The PDK used here is IHP SG13G2 with a modified .lib file: the timing, capacitance and power values were changed, while the .lef, .gds and wire RC files are unchanged. All results below are for the modified .lib, and differ from what the original PDK gives.

$ cat src/rtl/spi_tx_pkg.sv
// Shared types and defaults for the SPI transmit master and its FIFO.
package spi_tx_pkg;

    typedef enum logic [2:0] {
        IDLE,
        SETUP,
        SHIFT_HI,
        SHIFT_LO,
        GAP
    } spi_state_e;

    localparam int DEF_DATA_W     = 16;
    localparam int DEF_SCLK_DIV   = 4;
    localparam int DEF_FIFO_DEPTH = 8;
    localparam int DEF_GAP_CYCLES = 2;

    // Occupancy needs one extra bit so that a full FIFO (count == depth) is representable
    function automatic int cnt_w(input int depth);
        return $clog2(depth) + 1;
    endfunction

endpackage

$ cat src/rtl/spi_tx_master_if.sv
// Word-push / status / SPI pin bundle between the APB wrapper side (master) and the transmitter (slave).
interface spi_tx_master_if #(
    parameter int DATA_W     = spi_tx_pkg::DEF_DATA_W,
    parameter int FIFO_DEPTH = spi_tx_pkg::DEF_FIFO_DEPTH
);
    localparam int CNT_W = spi_tx_pkg::cnt_w(FIFO_DEPTH);

    logic              wr_en;
    logic [DATA_W-1:0] wr_data;
    logic              clr_flags;
    logic [CNT_W-1:0]  fifo_count;
    logic              fifo_full;
    logic              fifo_empty;
    logic              busy;
    logic              overflow;
    logic              underflow;
    logic              MOSI;
    logic              CS_b;
    logic              sclk;

    modport master (
        output wr_en, wr_data, clr_flags,
        input  fifo_count, fifo_full, fifo_empty, busy, overflow, underflow, MOSI, CS_b, sclk
    );

    modport slave (
        input  wr_en, wr_data, clr_flags,
        output fifo_count, fifo_full, fifo_empty, busy, overflow, underflow, MOSI, CS_b, sclk
    );

endinterface

$ cat src/rtl/spi_tx_fifo.sv
// Synchronous word FIFO; a push on a full FIFO succeeds only when a pop happens in the same cycle.
module spi_tx_fifo
    import spi_tx_pkg::*;
#(
    parameter int DATA_W = DEF_DATA_W,
    parameter int DEPTH  = DEF_FIFO_DEPTH
) (
    input  logic                     PCLK,
    input  logic                     reset,
    input  logic                     push,
    input  logic [DATA_W-1:0]        din,
    input  logic                     pop,
    output logic [DATA_W-1:0]        dout,
    output logic [$clog2(DEPTH):0]   count,
    output logic                     full,
    output logic                     empty,
    output logic                     drop
);
    localparam int PTR_W = $clog2(DEPTH);

    logic [DATA_W-1:0] mem [DEPTH];
    logic [PTR_W-1:0]  wp;
    logic [PTR_W-1:0]  rp;
    logic              do_push;
    logic              do_pop;

    assign empty   = (count == '0);
    assign full    = (count == (PTR_W + 1)'(DEPTH));
    assign do_pop  = pop && !empty;
    assign do_push = push && (!full || do_pop);
    assign drop    = push && full && !do_pop;
    assign dout    = mem[rp];

    always_ff @(posedge PCLK) begin
        if (do_push) mem[wp] <= din;
    end

    always_ff @(posedge PCLK or posedge reset) begin
        if (reset) begin
            wp    <= '0;
            rp    <= '0;
            count <= '0;
        end else begin
            if (do_push) wp <= wp + 1'b1;
            if (do_pop)  rp <= rp + 1'b1;
            case ({do_push, do_pop})
                2'b10:   count <= count + 1'b1;
                2'b01:   count <= count - 1'b1;
                default: ;
            endcase
        end
    end

endmodule

$ cat src/rtl/spi_tx_master.sv
// SPI mode-0 MSB-first transmitter fed from spi_tx_fifo, one word per CS_b assertion.
// Optional SPI_TX_CONT_EN: re-send the last word when the FIFO runs dry and flag underflow.
module spi_tx_master
    import spi_tx_pkg::*;
#(
    parameter int DATA_W     = DEF_DATA_W,
    parameter int SCLK_DIV   = DEF_SCLK_DIV,
    parameter int FIFO_DEPTH = DEF_FIFO_DEPTH,
    parameter int GAP_CYCLES = DEF_GAP_CYCLES
) (
    input  logic           PCLK,
    input  logic           reset,
    spi_tx_master_if.slave bus
);
    localparam int               CNT_W    = cnt_w(FIFO_DEPTH);
    localparam int               BIT_W    = $clog2(DATA_W);
    localparam logic [7:0]       PH_LAST  = 8'(SCLK_DIV - 1);
    localparam logic [7:0]       GAP_LAST = 8'(GAP_CYCLES - 1);
    localparam logic [BIT_W-1:0] BIT_LAST = BIT_W'(DATA_W - 1);

    spi_state_e        state;
    logic [7:0]        phase;
    logic [BIT_W-1:0]  bit_cnt;
    logic [DATA_W-1:0] sh_q;
    logic [DATA_W-1:0] fifo_dout;
    logic [CNT_W-1:0]  fifo_count;
    logic              fifo_full;
    logic              fifo_empty;
    logic              fifo_drop;
    logic              pop;
    logic              ph_done;
    logic              gap_done;
    logic              last_bit;
    logic              cs_b_q;
    logic              sclk_q;
    logic              mosi_q;
    logic              busy_q;
    logic              ovf_q;

    assign pop      = (state == IDLE) && !fifo_empty;
    assign ph_done  = (phase == PH_LAST);
    assign gap_done = (phase == GAP_LAST);
    assign last_bit = (bit_cnt == BIT_LAST);

    spi_tx_fifo #(
        .DATA_W (DATA_W),
        .DEPTH  (FIFO_DEPTH)
    ) u_fifo (
        .PCLK   (PCLK),
        .reset  (reset),
        .push   (bus.wr_en),
        .din    (bus.wr_data),
        .pop    (pop),
        .dout   (fifo_dout),
        .count  (fifo_count),
        .full   (fifo_full),
        .empty  (fifo_empty),
        .drop   (fifo_drop)
    );

`ifdef SPI_TX_CONT_EN
    logic [DATA_W-1:0] last_q;
    logic              udf_q;

    always_ff @(posedge PCLK or posedge reset) begin
        if (reset) begin
            last_q <= '0;
            udf_q  <= 1'b0;
        end else begin
            if (pop) last_q <= fifo_dout;
            if ((state == GAP) && gap_done && fifo_empty) udf_q <= 1'b1;
            else if (bus.clr_flags)                        udf_q <= 1'b0;
        end
    end

    assign bus.underflow = udf_q;
`else
    assign bus.underflow = 1'b0;
`endif

    always_ff @(posedge PCLK or posedge reset) begin
        if (reset) begin
            state   <= IDLE;
            phase   <= '0;
            bit_cnt <= '0;
            sh_q    <= '0;
            cs_b_q  <= 1'b1;
            sclk_q  <= 1'b0;
            mosi_q  <= 1'b0;
            busy_q  <= 1'b0;
        end else begin
            phase <= phase + 8'd1;
            case (state)
                IDLE: begin
                    phase <= '0;
                    if (!fifo_empty) begin
                        state   <= SETUP;
                        bit_cnt <= '0;
                        sh_q    <= fifo_dout;
                        mosi_q  <= fifo_dout[DATA_W-1];
                        cs_b_q  <= 1'b0;
                        busy_q  <= 1'b1;
                    end
                end
                SETUP: begin
                    if (ph_done) begin
                        state  <= SHIFT_HI;
                        phase  <= '0;
                        sclk_q <= 1'b1;
                    end
                end
                SHIFT_HI: begin
                    // Final bit is held through its low phase as the slave hold time
                    if (ph_done) begin
                        state  <= SHIFT_LO;
                        phase  <= '0;
                        sclk_q <= 1'b0;
                        if (!last_bit) begin
                            sh_q   <= sh_q << 1;
                            mosi_q <= sh_q[DATA_W-2];
                        end
                    end
                end
                SHIFT_LO: begin
                    if (ph_done) begin
                        phase   <= '0;
                        bit_cnt <= bit_cnt + 1'b1;
                        if (last_bit) begin
                            state  <= GAP;
                            cs_b_q <= 1'b1;
                            mosi_q <= 1'b0;
                        end else begin
                            state  <= SHIFT_HI;
                            sclk_q <= 1'b1;
                        end
                    end
                end
                GAP: begin
                    if (gap_done) begin
                        phase <= '0;
`ifdef SPI_TX_CONT_EN
                        if (fifo_empty) begin
                            state   <= SETUP;
                            bit_cnt <= '0;
                            sh_q    <= last_q;
                            mosi_q  <= last_q[DATA_W-1];
                            cs_b_q  <= 1'b0;
                        end else begin
                            state  <= IDLE;
                            busy_q <= 1'b0;
                        end
`else
                        state  <= IDLE;
                        busy_q <= 1'b0;
`endif
                    end
                end
                default: begin
                    state  <= IDLE;
                    phase  <= '0;
                    cs_b_q <= 1'b1;
                    sclk_q <= 1'b0;
                    mosi_q <= 1'b0;
                    busy_q <= 1'b0;
                end
            endcase
        end
    end

    always_ff @(posedge PCLK or posedge reset) begin
        if (reset)              ovf_q <= 1'b0;
        else if (fifo_drop)     ovf_q <= 1'b1;
        else if (bus.clr_flags) ovf_q <= 1'b0;
    end

    assign bus.fifo_count = fifo_count;
    assign bus.fifo_full  = fifo_full;
    assign bus.fifo_empty = fifo_empty;
    assign bus.busy       = busy_q;
    assign bus.overflow   = ovf_q;
    assign bus.MOSI       = mosi_q;
    assign bus.CS_b       = cs_b_q;
    assign bus.sclk       = sclk_q;

endmodule
$ cat src/flat_wrapper.sv
// flat-port wrapper written by rule: the top's interface ports become plain ports
module spi_tx_master_flat import spi_tx_pkg::*;
#(
    parameter int DATA_W     = DEF_DATA_W,
    parameter int SCLK_DIV   = DEF_SCLK_DIV,
    parameter int FIFO_DEPTH = DEF_FIFO_DEPTH,
    parameter int GAP_CYCLES = DEF_GAP_CYCLES
)
  (PCLK, reset, bus_wr_en, bus_wr_data, bus_clr_flags, bus_fifo_count, bus_fifo_full, bus_fifo_empty, bus_busy, bus_overflow, bus_underflow, bus_MOSI, bus_CS_b, bus_sclk);
  spi_tx_master_if #(.DATA_W(DATA_W), .FIFO_DEPTH(FIFO_DEPTH)) bus_i ();
  input  logic PCLK;
  input  logic reset;
  input wire logic [$bits(bus_i.wr_en)-1:0] bus_wr_en;
  input wire logic [$bits(bus_i.wr_data)-1:0] bus_wr_data;
  input wire logic [$bits(bus_i.clr_flags)-1:0] bus_clr_flags;
  output wire logic [$bits(bus_i.fifo_count)-1:0] bus_fifo_count;
  output wire logic [$bits(bus_i.fifo_full)-1:0] bus_fifo_full;
  output wire logic [$bits(bus_i.fifo_empty)-1:0] bus_fifo_empty;
  output wire logic [$bits(bus_i.busy)-1:0] bus_busy;
  output wire logic [$bits(bus_i.overflow)-1:0] bus_overflow;
  output wire logic [$bits(bus_i.underflow)-1:0] bus_underflow;
  output wire logic [$bits(bus_i.MOSI)-1:0] bus_MOSI;
  output wire logic [$bits(bus_i.CS_b)-1:0] bus_CS_b;
  output wire logic [$bits(bus_i.sclk)-1:0] bus_sclk;
  assign bus_i.wr_en = bus_wr_en;
  assign bus_i.wr_data = bus_wr_data;
  assign bus_i.clr_flags = bus_clr_flags;
  assign bus_fifo_count = bus_i.fifo_count;
  assign bus_fifo_full = bus_i.fifo_full;
  assign bus_fifo_empty = bus_i.fifo_empty;
  assign bus_busy = bus_i.busy;
  assign bus_overflow = bus_i.overflow;
  assign bus_underflow = bus_i.underflow;
  assign bus_MOSI = bus_i.MOSI;
  assign bus_CS_b = bus_i.CS_b;
  assign bus_sclk = bus_i.sclk;
  spi_tx_master #(.DATA_W(DATA_W), .SCLK_DIV(SCLK_DIV), .FIFO_DEPTH(FIFO_DEPTH), .GAP_CYCLES(GAP_CYCLES)) u_core (.PCLK(PCLK), .reset(reset), .bus(bus_i));
endmodule
$ cat config.mk
export PLATFORM = ihp-sg13g2
export DESIGN_NAME = spi_tx_master_flat
export DESIGN_NICKNAME = d
export VERILOG_FILES = /design/src/rtl/spi_tx_pkg.sv /design/src/rtl/spi_tx_master_if.sv /design/src/rtl/spi_tx_fifo.sv /design/src/rtl/spi_tx_master.sv /design/src/flat_wrapper.sv
export SDC_FILE = /design/constraint.sdc
export NUM_CORES = 1
export LEC_CHECK = 0
export BUFFER_PORTS_ARGS = -buffer_cell sg13g2_buf_2
export CORE_MARGIN = 20
export CORE_UTILIZATION = 55
export CTS_BUF_LIST = sg13g2_buf_8
export CTS_CLUSTER_DIAMETER = 100
export DETAILED_ROUTE_END_ITERATION = 12
export GPL_ROUTABILITY_DRIVEN = 0
export GPL_TIMING_DRIVEN = 1
export LIB_FILES = /design/modified/sg13g2_stdcell_typ_1p20V_25C.lib
export PLACE_DENSITY = 0.84
export SLEW_MARGIN = 5
export SYNTH_ARGS = -nofsm -noshare
export SYNTH_HDL_FRONTEND = slang
export SYNTH_HIERARCHICAL = 1
export SYNTH_SLANG_ARGS = --single-unit
$ cat constraint.sdc
create_clock -name PCLK -period 2.3 [get_ports PCLK]
set_input_delay 0 -clock PCLK [delete_from_list [all_inputs] [get_ports PCLK]]
set_output_delay 0 -clock PCLK [all_outputs]
set_load 0.1 [all_outputs]
$ cat ihp-sg13g2_excerpts/config.mk
# From ihp-sg13g2/config.mk (excerpt)
# A value set with ?= is a default, which the design's own settings replace.
export DONT_USE_CELLS += \
sg13g2_lgcp_1 \
sg13g2_sighold \
sg13g2_slgcp_1 \
sg13g2_dfrbp_2
export IO_PLACER_V ?= Metal2
export IO_PLACER_H ?= Metal3
export MIN_ROUTING_LAYER    ?= Metal2
export MAX_ROUTING_LAYER    ?= Metal5
$ cat ihp-sg13g2_excerpts/tech.lef
# From ihp-sg13g2/lef/sg13g2_tech.lef (excerpt)
LAYER Metal2
  TYPE ROUTING ;
  DIRECTION VERTICAL ;
  PITCH 0.48 ;
  WIDTH 0.20 ;
END Metal2
LAYER Metal3
  TYPE ROUTING ;
  DIRECTION HORIZONTAL ;
  PITCH 0.42 ;
  WIDTH 0.20 ;
END Metal3
LAYER Metal4
  TYPE ROUTING ;
  DIRECTION VERTICAL ;
  PITCH 0.48 ;
  WIDTH 0.20 ;
END Metal4
LAYER Metal5
  TYPE ROUTING ;
  DIRECTION HORIZONTAL ;
  PITCH 0.42 ;
  WIDTH 0.20 ;
END Metal5
# From ihp-sg13g2/lef/sg13g2_stdcell.lef (excerpt)
SITE CoreSite
  CLASS CORE ;
  SIZE 0.48 BY 3.78 ;
END CoreSite
$ cat ihp-sg13g2_excerpts/setRC.tcl
# From ihp-sg13g2/setRC.tcl (excerpt)
# kohm/um and pF/um, for estimates until the routed wires are extracted.
set_layer_rc -layer Metal2 -resistance 2.53519E-03 -capacitance 1.69121E-04
set_layer_rc -layer Metal3 -resistance 1.54329E-03 -capacitance 1.82832E-04
set_layer_rc -layer Metal4 -resistance 6.31424E-04 -capacitance 1.66454E-04
set_layer_rc -layer Metal5 -resistance 6.84051E-04 -capacitance 8.57431E-05
set_wire_rc -signal -resistance 2.07259E-03 -capacitance 1.73072E-04
set_wire_rc -clock -resistance 2.48603E-03 -capacitance 1.44812E-04
$ cat ihp-sg13g2_excerpts/modified/cells.lib
/* Modified .lib (not the original IHP SG13G2 values) */
/* An excerpt, not the whole library; the values are the modified ones that the flow read. It holds,
   for a selection of cell families, the type with the most total area after synthesis of run 1.
   Some cells of the worst setup path after layout of run 1 are included. Some of that path's arcs
   have their delay table, with only the index points near the path's slews and loads. Of an arc's
   conditions, only those that set its delay on the path are kept. The other tables are samples, cut
   to their first index points. Other cells, attributes and tables are omitted. */
/* /design/modified/sg13g2_stdcell_typ_1p20V_25C.lib (modified) */
library (sg13g2_stdcell_typ_1p20V_25C) {
  delay_model : table_lookup;
  capacitive_load_unit (1,pf);
  leakage_power_unit : "1pW";
  time_unit : "1ns";
  voltage_unit : "1V";
  input_threshold_pct_fall : 50;
  input_threshold_pct_rise : 50;
  nom_voltage : 1.2;
  output_threshold_pct_fall : 50;
  output_threshold_pct_rise : 50;
  slew_lower_threshold_pct_fall : 20;
  slew_lower_threshold_pct_rise : 20;
  slew_upper_threshold_pct_fall : 80;
  slew_upper_threshold_pct_rise : 80;
  power_lut_template (POWER_7x7ds1) {
    variable_1 : input_transition_time;
    variable_2 : total_output_net_capacitance;
  }
  lu_table_template (TIMING_DELAY_7x7ds1) {
    variable_1 : input_net_transition;
    variable_2 : total_output_net_capacitance;
  }
  power_lut_template (passive_POWER_7x1ds1) {
    variable_1 : input_transition_time;
  }
  cell (sg13g2_a21oi_1) {
    area : 9.072;
    cell_leakage_power : 130.504;
    pin (Y) {
      direction : "output";
      function : "!((A1*A2)+B1)";
      timing () {
        related_pin : "A1";
        timing_sense : negative_unate;
        timing_type : combinational;
        cell_rise (TIMING_DELAY_7x7ds1) {
          index_1 ("0.0186, 0.0966");
          index_2 ("0.001, 0.0234, 0.039");
          values ( \
            "0.0300225, 0.11437, 0.171991", \
            "0.0464946, 0.135144, 0.193036" \
          );
        }
      }
    }
    pin (A1) {
      direction : "input";
      capacitance : 0.00304406;
    }
    pin (A2) {
      direction : "input";
      capacitance : 0.00307998;
    }
    pin (B1) {
      direction : "input";
      capacitance : 0.00290707;
    }
  }
  cell (sg13g2_and4_1) {
    area : 14.5152;
    cell_leakage_power : 256.726;
    pin (X) {
      direction : "output";
      function : "(A*B*C*D)";
      timing () {
        related_pin : "A";
        timing_sense : positive_unate;
        timing_type : combinational;
        cell_rise (TIMING_DELAY_7x7ds1) {
          index_1 ("0.0186, 0.0966");
          index_2 ("0.001, 0.0234, 0.039");
          values ( \
            "0.111507, 0.192717, 0.237374", \
            "0.140983, 0.222865, 0.267442" \
          );
        }
      }
    }
    pin (A) {
      direction : "input";
      capacitance : 0.003057;
    }
    pin (B) {
      direction : "input";
      capacitance : 0.00321957;
    }
    pin (C) {
      direction : "input";
      capacitance : 0.00321364;
    }
    pin (D) {
      direction : "input";
      capacitance : 0.0032239;
    }
  }
  cell (sg13g2_buf_1) {
    area : 7.2576;
    pin (X) {
      direction : "output";
      function : "A";
      timing () {
        related_pin : "A";
        timing_sense : positive_unate;
        timing_type : combinational;
        cell_rise (TIMING_DELAY_7x7ds1) {
          index_1 ("0.0186, 0.0966, 0.174");
          index_2 ("0.0234, 0.039, 0.0648");
          values ( \
            "0.130306, 0.179547, 0.260825", \
            "0.168628, 0.217949, 0.2991", \
            "0.19298, 0.242208, 0.323495" \
          );
        }
      }
    }
    pin (A) {
      direction : "input";
      capacitance : 0.00307821;
    }
  }
  cell (sg13g2_buf_4) {
    area : 14.5152;
    cell_leakage_power : 826.517;
    pin (X) {
      direction : "output";
      function : "A";
      internal_power () {
        related_pin : "A";
        rise_power (POWER_7x7ds1) {
          index_1 ("0.0186, 0.0966");
          index_2 ("0.001, 0.0936, 0.156");
          values ( \
            "0.0206293, 0.0226659, 0.0228281", \
            "0.0203271, 0.0217474, 0.0220984" \
          );
        }
      }
    }
    pin (A) {
      direction : "input";
      capacitance : 0.00503492;
    }
  }
  cell (sg13g2_dfrbpq_1) {
    area : 48.9888;
    cell_leakage_power : 627.935;
    pin (Q) {
      direction : "output";
      function : "IQ";
    }
    pin (CLK) {
      direction : "input";
      capacitance : 0.00382216;
      internal_power () {
        rise_power (passive_POWER_7x1ds1) {
          index_1 ("0.0186, 0.0966");
          values ( \
            "0.0125934, 0.012153" \
          );
        }
      }
    }
    pin (D) {
      direction : "input";
      capacitance : 0.00195908;
    }
    pin (RESET_B) {
      direction : "input";
      capacitance : 0.00701959;
    }
    ff (IQ,IQN) {
      clear : "RESET_B'";
      clocked_on : "CLK";
      next_state : "D";
    }
  }
  cell (sg13g2_dfrbpq_2) {
    area : 50.8032;
    pin (Q) {
      direction : "output";
      function : "IQ";
      timing () {
        related_pin : "CLK";
        timing_sense : non_unate;
        timing_type : rising_edge;
        cell_fall (TIMING_DELAY_7x7ds1) {
          index_1 ("0.0186, 0.0966");
          index_2 ("0.001, 0.0468, 0.078");
          values ( \
            "0.128433, 0.17646, 0.203456", \
            "0.157367, 0.205339, 0.232364" \
          );
        }
      }
    }
    pin (CLK) {
      direction : "input";
      capacitance : 0.0038351;
    }
    pin (D) {
      direction : "input";
      capacitance : 0.00196413;
    }
    pin (RESET_B) {
      direction : "input";
      capacitance : 0.00708039;
    }
    ff (IQ,IQN) {
      clear : "RESET_B'";
      clocked_on : "CLK";
      next_state : "D";
    }
  }
  cell (sg13g2_inv_1) {
    area : 5.4432;
    cell_leakage_power : 101.435;
    pin (Y) {
      direction : "output";
      function : "!(A)";
    }
    pin (A) {
      direction : "input";
      capacitance : 0.00344094;
    }
  }
  cell (sg13g2_inv_4) {
    area : 10.8864;
    pin (Y) {
      direction : "output";
      function : "!(A)";
      timing () {
        related_pin : "A";
        timing_sense : negative_unate;
        timing_type : combinational;
        cell_fall (TIMING_DELAY_7x7ds1) {
          index_1 ("0.0966, 0.174, 0.3294");
          index_2 ("0.001, 0.0936, 0.156");
          values ( \
            "0.0361377, 0.132975, 0.17579", \
            "0.0451253, 0.171339, 0.221895", \
            "0.0563359, 0.228774, 0.293886" \
          );
        }
      }
    }
    pin (A) {
      direction : "input";
      capacitance : 0.0134653;
    }
  }
  cell (sg13g2_mux2_1) {
    area : 18.144;
    cell_leakage_power : 433.557;
    pin (X) {
      direction : "output";
      function : "(!S*A0)+(S*A1)";
      timing () {
        related_pin : "S";
        timing_sense : negative_unate;
        timing_type : combinational;
        when : "(A0 * !A1)";
        cell_fall (TIMING_DELAY_7x7ds1) {
          index_1 ("0.174, 0.3294");
          index_2 ("0.001, 0.0234, 0.039");
          values ( \
            "0.121758, 0.163266, 0.186197", \
            "0.140983, 0.182551, 0.205418" \
          );
        }
      }
      internal_power () {
        related_pin : "S";
        rise_power (POWER_7x7ds1) {
          index_1 ("0.0186, 0.0966");
          index_2 ("0.001, 0.0234");
          values ( \
            "0.00753372, 0.00784962", \
            "0.00745791, 0.00775779" \
          );
        }
      }
    }
    pin (A0) {
      direction : "input";
      capacitance : 0.00266933;
    }
    pin (A1) {
      direction : "input";
      capacitance : 0.00276923;
    }
    pin (S) {
      direction : "input";
      capacitance : 0.0048483;
    }
  }
  cell (sg13g2_nand3_1) {
    area : 9.072;
    cell_leakage_power : 120.315;
    pin (Y) {
      direction : "output";
      function : "!(A*B*C)";
      timing () {
        related_pin : "A";
        timing_sense : negative_unate;
        timing_type : combinational;
        cell_rise (TIMING_DELAY_7x7ds1) {
          index_1 ("0.0186, 0.0966");
          index_2 ("0.001, 0.0234");
          values ( \
            "0.0251062, 0.0875995", \
            "0.0483083, 0.129721" \
          );
        }
      }
    }
    pin (A) {
      direction : "input";
      capacitance : 0.00385889;
    }
    pin (B) {
      direction : "input";
      capacitance : 0.00403272;
    }
    pin (C) {
      direction : "input";
      capacitance : 0.00399209;
    }
  }
  cell (sg13g2_nor2_1) {
    area : 7.2576;
    cell_leakage_power : 93.7036;
    pin (Y) {
      direction : "output";
      function : "!(A+B)";
    }
    pin (A) {
      direction : "input";
      capacitance : 0.0035576;
    }
    pin (B) {
      direction : "input";
      capacitance : 0.0034153;
    }
  }
  cell (sg13g2_nor4_2) {
    area : 21.7728;
    pin (Y) {
      direction : "output";
      function : "!(A+B+C+D)";
      timing () {
        related_pin : "D";
        timing_sense : negative_unate;
        timing_type : combinational;
        cell_rise (TIMING_DELAY_7x7ds1) {
          index_1 ("0.0186, 0.0966");
          index_2 ("0.0468, 0.078");
          values ( \
            "0.261734, 0.403961", \
            "0.281459, 0.424236" \
          );
        }
      }
    }
    pin (A) {
      direction : "input";
      capacitance : 0.00673789;
    }
    pin (B) {
      direction : "input";
      capacitance : 0.00668908;
    }
    pin (C) {
      direction : "input";
      capacitance : 0.00663631;
    }
    pin (D) {
      direction : "input";
      capacitance : 0.00647474;
    }
  }
  cell (sg13g2_o21ai_1) {
    area : 9.072;
    cell_leakage_power : 212.755;
    pin (Y) {
      direction : "output";
      function : "!((A1+A2)*B1)";
      timing () {
        related_pin : "A1";
        timing_sense : negative_unate;
        timing_type : combinational;
        cell_rise (TIMING_DELAY_7x7ds1) {
          index_1 ("0.0186, 0.0966");
          index_2 ("0.001, 0.0234");
          values ( \
            "0.0554784, 0.18561", \
            "0.0791391, 0.212507" \
          );
        }
      }
    }
    pin (A1) {
      direction : "input";
      capacitance : 0.00431558;
    }
    pin (A2) {
      direction : "input";
      capacitance : 0.00427597;
    }
    pin (B1) {
      direction : "input";
      capacitance : 0.00410833;
    }
  }
  cell (sg13g2_or3_2) {
    area : 14.5152;
    pin (X) {
      direction : "output";
      function : "(A+B+C)";
      timing () {
        related_pin : "C";
        timing_sense : positive_unate;
        timing_type : combinational;
        cell_rise (TIMING_DELAY_7x7ds1) {
          index_1 ("0.174, 0.3294, 0.6408");
          index_2 ("0.001, 0.0468, 0.078");
          values ( \
            "0.135622, 0.212115, 0.25616", \
            "0.175822, 0.257089, 0.300488", \
            "0.231724, 0.323721, 0.366908" \
          );
        }
      }
    }
    pin (A) {
      direction : "input";
      capacitance : 0.00255983;
    }
    pin (B) {
      direction : "input";
      capacitance : 0.00249632;
    }
    pin (C) {
      direction : "input";
      capacitance : 0.00237274;
    }
  }
  cell (sg13g2_or4_1) {
    area : 14.5152;
    cell_leakage_power : 143.966;
    pin (X) {
      direction : "output";
      function : "(A+B+C+D)";
    }
    pin (A) {
      direction : "input";
      capacitance : 0.00256197;
    }
    pin (B) {
      direction : "input";
      capacitance : 0.00247218;
    }
    pin (C) {
      direction : "input";
      capacitance : 0.00243975;
    }
    pin (D) {
      direction : "input";
      capacitance : 0.00235847;
    }
  }
  cell (sg13g2_tiehi) {
    area : 7.2576;
    cell_leakage_power : 85.3572;
    pin (L_HI) {
      direction : "output";
      function : "1";
    }
  }
  cell (sg13g2_xor2_1) {
    area : 14.5152;
    cell_leakage_power : 216.236;
    pin (X) {
      direction : "output";
      function : "(A^B)";
      timing () {
        related_pin : "A";
        timing_sense : non_unate;
        timing_type : combinational;
        cell_rise (TIMING_DELAY_7x7ds1) {
          index_1 ("0.0186, 0.0966");
          index_2 ("0.001, 0.0234, 0.039");
          values ( \
            "0.0369975, 0.12012, 0.177051", \
            "0.0550239, 0.140973, 0.198089" \
          );
        }
      }
    }
    pin (A) {
      direction : "input";
      capacitance : 0.0063198;
    }
    pin (B) {
      direction : "input";
      capacitance : 0.00564917;
    }
  }
}
Results with the modified .lib:
---- The excerpt's cells in the synthesized netlist of run 1 ----
instances and area
  cell type                      count  area (µm²)
  dfrbpq_1                       173    8475.1
  mux2_1                         175    3175.2
  buf_4                          11     159.7
  nand3_1                        16     145.2
  o21ai_1                        15     136.1
  nor2_1                         18     130.6
  buf_1                          14     101.6
  xor2_1                         7      101.6
  or4_1                          5      72.6
  inv_1                          13     70.8
  nor4_2                         3      65.3
  a21oi_1                        7      63.5
  and4_1                         3      43.5
  or3_2                          2      29.0
  tiehi                          1      7.3
  types not in the excerpt (24)  124    2284.2
  all cells                      587    15061.2

---- Worst setup path after layout of run 1, arc by arc ----
Loads are pin plus wire capacitance. Wire resistance can move a delay away from a plain table lookup.
launch
  kind .................................... register to register
  launch clock arrival .................... 0.3831 ns
arcs
  cell type  timing arc  edge in and out  wire delay to the input (ns)  input transition (ns)  load (pF)  cell delay (ns)  arrival at the output (ns)
  dfrbpq_2   CLK -> Q    rise -> fall     0.0000                        0.0303                 0.0430     0.1762           0.5593
  nor4_2     A -> Y      fall -> rise     0.0009                        0.0606                 0.0268     0.2152           0.7754
  or4_1      C -> X      rise -> rise     0.0004                        0.2108                 0.0383     0.2517           1.0275
  inv_4      A -> Y      rise -> fall     0.0002                        0.1644                 0.0153     0.0629           1.0906
  nor4_2     D -> Y      fall -> rise     0.0002                        0.0443                 0.0626     0.3388           1.4296
  or3_2      C -> X      rise -> rise     0.0025                        0.4335                 0.0449     0.2752           1.7073
  buf_1      A -> X      rise -> rise     0.0006                        0.1118                 0.0460     0.2443           1.9522
  mux2_1     S -> X      rise -> fall     0.0012                        0.2175                 0.0084     0.1408           2.0941
end of the path
  arrival time ............................ 2.0942 ns
  data required time ...................... 2.6010 ns
  setup slack ............................. 0.5068 ns

Results with the modified .lib:
==> qor.csv, run 1 <==
stage;metric;value;unit
run_status;status;complete, but fails checks;
run_status;failing checks;fanout limit;
logic_synthesis;largest cells by area after synthesis;dfrbpq_1 56%, mux2_1 21%, mux4_1 8.1%;
hold_path;HP Class;reg -> reg;
logic_synthesis;main combinational cell family by area after synthesis;multiplexers;
routing;Avg WL per Cell;30.2;µm
global_routing;Tot GR Track Use;0.0817;
routing;antenna viol nets, final;0;
sta;Tcrit/Tclk final;0.780;
logic_synthesis;multiplexer share of the synthesized area;0.292;
job;Max Cap Viol;0;
placement;DP HPWL;18300;µm
placement;DP Cell Count;754;
pwr;power density cells;777;mW/mm²
floorplanning;Starting Density;0.561;
routing;routed via count;5218;
floorplanning;IO Pins;32;
global_routing;largest net degree at the start of global routing;17;
sta;Worst Tran Pin Value;0.507;ns
logic_synthesis;sequential area share after synthesis;0.563;
critical_path;Crit Path Category;reg -> reg;
global_routing;first-pass GRT wire length;39200;µm
logic_synthesis;Mapped Area;0.0151;mm²
logic_synthesis;Simple-Gate Fraction of Synth Area;0.0711;
finish;Finished Cell Area;0.0177;mm²
routing;initial drt markers;300;
sta;worst-case clock skew;0.0123;ns
placement;port bufs;30;
floorplanning;Die Y-Extent;205;µm
routing;first drt pass iteration count;5;
critical_path;worst reg2reg path depth;7;
finish;NumNets Final;844;
sta;TNS Setup;0;ns
sta;# setup viols final;0;
critical_path;critical path required time;2.60;ns
floorplanning;Tap Count;0;
logic_synthesis;post-synthesis compound-gate area fraction;0.0234;
critical_path;Max FO, Critical Path;8;
logic_synthesis;share of the synthesized area in the top cell type;0.563;
sta;Period minus WS final;1.79;ns
sta;Max Freq;558;MHz
global_routing;initial antenna violation count;0;
hold_path;Worst Hold Path EP;u_core/u_fifo/mem[4][11]$_DFFE_PP_;
finish;most common library cell in the layout ignoring fill and taps;mux2_1;
clocking;Clock Latency Late Sink;0.40;ns
sta;RSZ-0062 raised after global routing;no;
floorplanning;Die X;205;µm
sta;worst setup margin;0.507;ns
placement;placed cell areas;0.0161;mm²
floorplanning;row cnt;43;
logic_synthesis;Cells after Synth;587;
logic_synthesis;leading area contributor after synthesis;dfrbpq_1;
routing;drt total wl;25200;µm
logic_synthesis;post-synthesis xor/xnor area fraction;0.0125;
sta;Final Max Tran Viols;0;
finish;Ant. Diodes;0;
critical_path;Worst Path Arrival;2.09;ns
clocking;Reg clk slew, reported paths;0.03;ns
routing;WL Metal3;10600;µm
critical_path;Reg2Reg Setup Slack;0.51;ns
finish;most frequent cells in the layout;175 x mux2_1, 169 x dfrbpq_1, 128 x tiehi;
critical_path;r2r endpoint;u_core/u_fifo/mem[1][3]$_DFFE_PP_;
hold_path;HP Start;u_core/u_fifo/mem[4][11]$_DFFE_PP_;
critical_path;Startpoint Class;register;
routing;Metal4 wire length;723;µm
clocking;post-CTS setup buffers;0;
clocking;H-tree depth;5;
logic_synthesis;Synth Warn #;5;
global_routing;Congestion Overflow GR;0;
logic_synthesis;Unique masters post-synth;39;
critical_path;worst reg2reg path startpoint;u_core/u_fifo/count[3]$_DFFE_PP0P_;
sta;max-fanout violation count;1;
clocking;Clock Sink Count;173;
critical_path;endpoint class of the critical path;register;
routing;vias per cell;6.25;
floorplanning;die area;0.0422;mm²
clocking;Max clock buf depth;3;
hold_path;hold path depth;1;
pwr;Leak;1090;nW
clocking;root buffer cell;buf_8;
pwr;VDD IR-drop max;9220;µV
finish;fraction of layout cells with a size suffix above 1;0.116;
logic_synthesis;#FFs+latches synth;173;
clocking;Num CTS Buffers;49;
global_routing;vias in the first global route;5556;
sta;Worst slew margin;0.798;
finish;Syn-to-layout area delta;17.3;%
floorplanning;core area;0.0268;mm²
sta;final hold violation count;0;
routing;drt drc;0;
routing;DRT Metal2 WL;13900;µm
placement;pre-CTS WS;0.557;ns
clocking;TritonCTS clock tree;done;
finish;Non-Filler Instances;835;
logic_synthesis;Mean Syn Cell Area;25.7;µm²
sequential cells by signal, indices dropped and copies added, names as in the netlist:
register and count:
u_core/u_fifo/wp 3, u_core/u_fifo/count 4, u_core/phase 8, u_core/bus.CS_b 1, u_core/bus.overflow 1, u_core/u_fifo/mem 128, u_core/bus.busy 1, u_core/sh_q 15
u_core/bus.sclk 1, u_core/u_fifo/rp 3, u_core/bit_cnt 4, u_core/bus.MOSI 1, u_core/state 3
where the power goes:
group,switching [W],internal (W)
Combinational,0.00154,0.00177
Clock,0.00113,0.00181
Sequential,0.000627,0.00686
Total,0.00329,0.0104
logic make-up (layout without fill, tap and decap cells):
kind of cell	Yosys count	after routing
multiplexers	207	207
flip-flops	173	173
AND/OR/NAND/NOR	107	107
buffers and inverters	51	172
AO/OA/AOI/OAI	34	34
XOR/XNOR	13	13
other	2	129
through the flow:
| stage | total power, W | hold WS (ns) | util |
|---|---|---|---|
| floorplan | 0.0100 | 0.0873 | - |
| global placement | 0.0106 | 0.178 | 0.601 |
| detailed placement | 0.0108 | 0.198 | 0.601 |
| CTS | 0.0137 | 0.207 | 0.658 |
| global route | 0.0142 | 0.218 | 0.658 |
| finish | 0.0137 | 0.227 | 0.658 |
layout make-up:
cell class,instances,area (µm²)
tie,129,936
fill,1158,9170
clock inverter,13,70.8
inverter,13,76.2
clock buffer,49,1160
timing repair buffer,97,931
sequential,173,8480
multi-input combinational,361,6020
metal layers:
metal | up-vias | part of all wire | track usage
Metal1 | 2697 | - | -
Metal2 | 2390 | 0.55 | 0.218
Metal3 | 131 | 0.42 | 0.119
Metal4 | 0 | 0.029 | 0.00256
Metal5 | - | 0 | 0
worst max path at each step:
stage                                          to                          startpoint  cells past startpoint  slack [ns]
2_1_floorplan  u_core/u_fifo/mem[1][10]$_DFFE_PP_  u_core/u_fifo/count[2]$_DFFE_PP0P_                     11        0.01
3_3_place_gp    u_core/u_fifo/mem[1][1]$_DFFE_PP_  u_core/u_fifo/count[3]$_DFFE_PP0P_                      7        0.64
3_5_place_dp    u_core/u_fifo/mem[5][1]$_DFFE_PP_  u_core/u_fifo/count[3]$_DFFE_PP0P_                      7        0.56
4_1_cts         u_core/u_fifo/mem[1][3]$_DFFE_PP_  u_core/u_fifo/count[3]$_DFFE_PP0P_                      7        0.54
5_1_grt         u_core/u_fifo/mem[5][1]$_DFFE_PP_  u_core/u_fifo/count[3]$_DFFE_PP0P_                      7        0.43
6_report        u_core/u_fifo/mem[1][3]$_DFFE_PP_  u_core/u_fifo/count[3]$_DFFE_PP0P_                      7        0.51
worst max-delay path, stage by stage (launching register included):
cell and delay (ns):
dfrbpq_2 0.18, nor4_2 0.22, or4_1 0.25, inv_4 0.06, nor4_2 0.34, or3_2 0.28
buf_1 0.24, mux2_1 0.14
repair_timing:
action,4_1_cts,5_1_grt
resized for setup,0,0
hold endpoints to repair,136,0
hold buffers,19,0
synth_stat cells:
master    count
or2_1         3
nand2_1      12
nand3b_1      3
buf_16        2
tiehi         1
nand3_1      16
xor2_1        7
tielo         1
buf_4        11
buf_1        14
a21oi_1       7
nor4_1        5
nand4_1       6
a21o_1        4
a221oi_1      3
mux2_1      175
dfrbpq_1    173
o21ai_1      15
and2_1        3
mux4_1       32
nor3_2        2
a22oi_1       4
and4_2        1
or3_2         2
nand2b_2      1
nor2_1       18
or4_1         5
a21oi_2       1
nor3_1        8
inv_1        13
buf_2         8
nand2_2       1
buf_8         3
xnor2_1       6
and4_1        3
or2_2         1
nand2b_1      6
nor4_2        3
nor2b_1       8
Note: power is estimated with default switching activity, not from simulation.
==> run 2: changes to the inputs <==
ABC_AREA = 1   (was unset)
PLACE_DENSITY = 0.87   (was 0.84)
clock period = 1.5 ns   (was 2.3 ns; I/O delays follow)
Results with the modified .lib:
==> run 2 against run 1 <==
  * Setup slack worse by 0.41 ns
  * Critical path type unchanged
  * Highest routed layer is now Metal5
  * Largest cell class unchanged
  * Final cell count up 56%
  * Total power up 29%
  * Sequential power up 35%
  * Register-to-register slack worse by 0.41 ns
  * The flow still finishes with violations (fanout limit)
==> qor.csv, run 2 <==
stage;metric;value;unit;change
run_status;status;complete, but fails checks;;
run_status;failing checks;fanout limit;;
critical_path;critical path required time;1.80;ns;-0.80 ns
clocking;Clock Sink Count;173;;unchanged
routing;Avg WL per Cell;22.7;µm;-25%
finish;Top reg by flops;u_core/u_fifo/mem;;
finish;Syn-to-layout area delta;19.6;%;
critical_path;Critical Path Start;u_core/u_fifo/count[0]$_DFFE_PP0P_;;
global_routing;first-pass GRT wire length;46900;µm;+20%
logic_synthesis;multiplexer share of the synthesized area;0.00910;;-0.283
sta;Tcrit/Tclk final;0.934;;+0.155
sta;Worst slew margin;0.857;;+0.0595
clocking;TritonCTS clock tree;done;;
critical_path;Reg2Reg Setup Slack;0.1;ns;-0.41 ns
clocking;H-tree depth;5;;unchanged
logic_synthesis;top_reg_cell synth;dfrbpq_1;;
critical_path;endpoint class of the critical path;register;;
logic_synthesis;Simple-Gate Fraction of Synth Area;0.154;;+0.0832
finish;register area;0.00848;mm²;unchanged
floorplanning;Die X;210;µm;+2.3%
logic_synthesis;Synth Warn #;5;;unchanged
critical_path;Startpoint Class;register;;
critical_path;worst reg2reg path startpoint;u_core/u_fifo/count[0]$_DFFE_PP0P_;;
routing;vias per cell;5.71;;-8.7%
clocking;Reg clk slew, reported paths;0.03;ns;about the same
sta;# setup viols final;0;;unchanged
routing;WL Metal3;11900;µm;+12%
logic_synthesis;leading area contributor after synthesis;dfrbpq_1;;
routing;drt total wl;29600;µm;+17%
finish;Ant. Diodes;0;;unchanged
routing;DRT Metal2 WL;15900;µm;+15%
placement;port bufs;30;;unchanged
critical_path;end of the critical path;u_core/u_fifo/mem[4][13]$_DFFE_PP_;;
logic_synthesis;Mapped Area;0.0159;mm²;+5.9%
logic_synthesis;post-synthesis xor/xnor area fraction;0.00819;;-0.00434
critical_path;worst reg2reg path depth;14;;+7
routing;drt drc;0;;unchanged
clocking;Num CTS Buffers;49;;unchanged
finish;multi-input logic area;0.00581;mm²;-3.4%
floorplanning;core area;0.0283;mm²;+5.3%
clocking;Max clock buf depth;3;;unchanged
floorplanning;Tap Count;0;;unchanged
routing;initial drt markers;435;;+45%
routing;first drt pass iteration count;5;;unchanged
global_routing;largest net degree at the start of global routing;17;;unchanged
sta;Worst Tran Pin Value;0.358;ns;-0.149 ns
logic_synthesis;Mean Syn Cell Area;15.7;µm²;-39%
sta;final hold violation count;0;;unchanged
logic_synthesis;largest cells by area after synthesis;dfrbpq_1 53%, a21oi_1 11%, nor2_1 7.8%;;
pwr;total power;0.0177;W;+29%
critical_path;Crit Path Category;reg -> reg;;
placement;DP HPWL;21400;µm;+17%
routing;antenna viol nets, final;0;;unchanged
critical_path;r2r endpoint;u_core/u_fifo/mem[4][13]$_DFFE_PP_;;
logic_synthesis;Cells after Synth;1014;;+73%
finish;NumNets Final;1314;;+56%
floorplanning;IO Pins;32;;unchanged
finish;FILL cells;1310;;+13%
clocking;Clock Latency Late Sink;0.40;ns;about the same
sta;TNS Setup;0;ns;unchanged
critical_path;Max FO, Critical Path;8;;unchanged
floorplanning;Die Y-Extent;210;µm;+2.3%
logic_synthesis;top post-synthesis cells by count;187 x a21oi_1, 175 x inv_1, 173 x dfrbpq_1, 171 x nor2_1, 53 x nor2_2;;
global_routing;Congestion Overflow GR;0;;unchanged
sta;worst-case clock skew;0.0184;ns;+0.00606 ns
floorplanning;Starting Density;0.564;;+0.00308
logic_synthesis;Unique masters post-synth;29;;-26%
routing;routed via count;7447;;+43%
finish;max FFs per register;128;;unchanged
finish;top flop regs;u_core/u_fifo/mem (128), u_core/sh_q (15), u_core/phase (8);;
finish;most frequent cells in the layout;187 x inv_1, 187 x a21oi_1, 170 x nor2_1;;
sta;Max Freq;714;MHz;+28%
sta;RSZ-0062 raised after global routing;yes;;
logic_synthesis;main combinational cell family by area after synthesis;compound AO/OA/AOI/OAI gates;;
logic_synthesis;#FFs+latches synth;173;;unchanged
logic_synthesis;post-synthesis compound-gate area fraction;0.193;;+0.169
pwr;power density cells;927;mW/mm²;+19%
floorplanning;row cnt;44;;+2.3%
global_routing;initial antenna violation count;0;;unchanged
job;Max Cap Viol;0;;unchanged
sta;Final Max Tran Viols;0;;unchanged
finish;fraction of layout cells with a size suffix above 1;0.185;;+0.0693
logic_synthesis;top-count cell post-synth;a21oi_1;;
clocking;root buffer cell;buf_8;;
pwr;Leak;1070;nW;-1.9%
hold_path;HP Class;reg -> reg;;
routing;Metal4 wire length;1780;µm;+150%
pwr;VDD IR-drop max;9850;µV;+6.9%
sta;max-fanout violation count;1;;unchanged
logic_synthesis;sequential area share after synthesis;0.531;;-0.0312
floorplanning;die area;0.0442;mm²;+4.7%
global_routing;Tot GR Track Use;0.0898;;+0.00811
global_routing;vias in the first global route;7401;;+33%
logic_synthesis;share of the synthesized area in the top cell type;0.531;;-0.0312
sta;Period minus WS final;1.40;ns;-0.392 ns
critical_path;Worst Path Arrival;1.70;ns;-0.39 ns
[run 2: changes by cell type after synthesis, sizes merged, moves of 7 or more]
cell | before | now
a21oi | 8 | 237
nor2 | 18 | 224
inv | 13 | 183
mux2 | 175 | 8
mux4 | 32 | 0
o21ai | 15 | 33
nand2 | 13 | 29
nand3 | 16 | 4
a221oi | 3 | 14
buf | 38 | 49
nor3 | 10 | 18
nand2b | 7 | 0
xor2 | 7 | 0
[run 2: area by class of cell]
type,count,share of cell area
clock buffers,49,0.0606
clock inverters,13,0.00371
inverters,183,0.0552
multi-input cells,607,0.305
flip-flops and latches,173,0.445
tie cells,129,0.0491
repair buffers,151,0.0819
[run 2: timing repair]
action                                  CTS  global route
endpoints found under the setup margin    1            84
resized for setup                         0            15
hold endpoints to repair                138             0
pin swaps                                 1             2
setup buffers                             2            10
hold buffers                             20             0
[run 2: power by group]
| group | internal, W | total, W | switching, W |
|---|---|---|---|
| combinational | 0.00109 | 0.00311 | 0.00202 |
| clock | 0.00278 | 0.00449 | 0.00171 |
| sequential | 0.00950 | 0.0101 | 0.000593 |
[run 2: cells by family after synthesis]
logic type                after synthesis
and+or+nand+nor                       293
buffers and inverters                 232
xor gates and xnor gates                9
muxes                                   8
AOI/OAI and AO/OA                     297
DFF                                   173
other                                   2
[run 2: per-layer routing]
metal   share of wire  track usage
Metal2           0.54        0.239
Metal3           0.40        0.131
Metal4          0.060     0.000997
Metal5       0.000068            0
[run 2: how the worst min path moves through the flow]
stage                                 from                            endpoint  depth (start not counted)
5_1_grt        u_core/bus.CS_b$_DFFE_PP1P_         u_core/bus.CS_b$_DFFE_PP1P_                          2
3_3_place_gp   u_core/bus.sclk$_DFFE_PP0P_         u_core/bus.sclk$_DFFE_PP0P_                          2
2_1_floorplan              bus_wr_data[10]  u_core/u_fifo/mem[3][10]$_DFFE_PP_                          2
3_5_place_dp   u_core/bus.sclk$_DFFE_PP0P_         u_core/bus.sclk$_DFFE_PP0P_                          2
6_report       u_core/bus.sclk$_DFFE_PP0P_         u_core/bus.sclk$_DFFE_PP0P_                          2
4_1_cts        u_core/bus.sclk$_DFFE_PP0P_         u_core/bus.sclk$_DFFE_PP0P_                          2
[run 2: worst max-delay path, cell delays in order, from the launching register on]
cell,delay [ns]
dfrbpq_2,0.17
nor2_2,0.07
nand2_2,0.10
nor2_2,0.09
nor2_2,0.05
nor3_2,0.12
nor2_2,0.09
inv_4,0.06
nor2_2,0.05
nand2_2,0.04
buf_1,0.11
buf_1,0.13
buf_4,0.15
nor2_1,0.03
a21oi_1,0.05
[run 2: per-stage QoR]
step | hold slack [ns] | worst slack, ns | cells | util | area (µm²)
finish | 0.205 | 0.0987 | 1305 | 0.675 | 19100
global route | 0.228 | -0.0346 | 1305 | 0.675 | 19100
CTS | 0.210 | 0.0346 | 1295 | 0.669 | 18900
detailed placement | 0.202 | 0.0259 | 1211 | 0.613 | 17300
global placement | 0.197 | 0.101 | 1211 | 0.613 | 17300
floorplan | 0.0789 | 0.0196 | 1141 | - | 16900
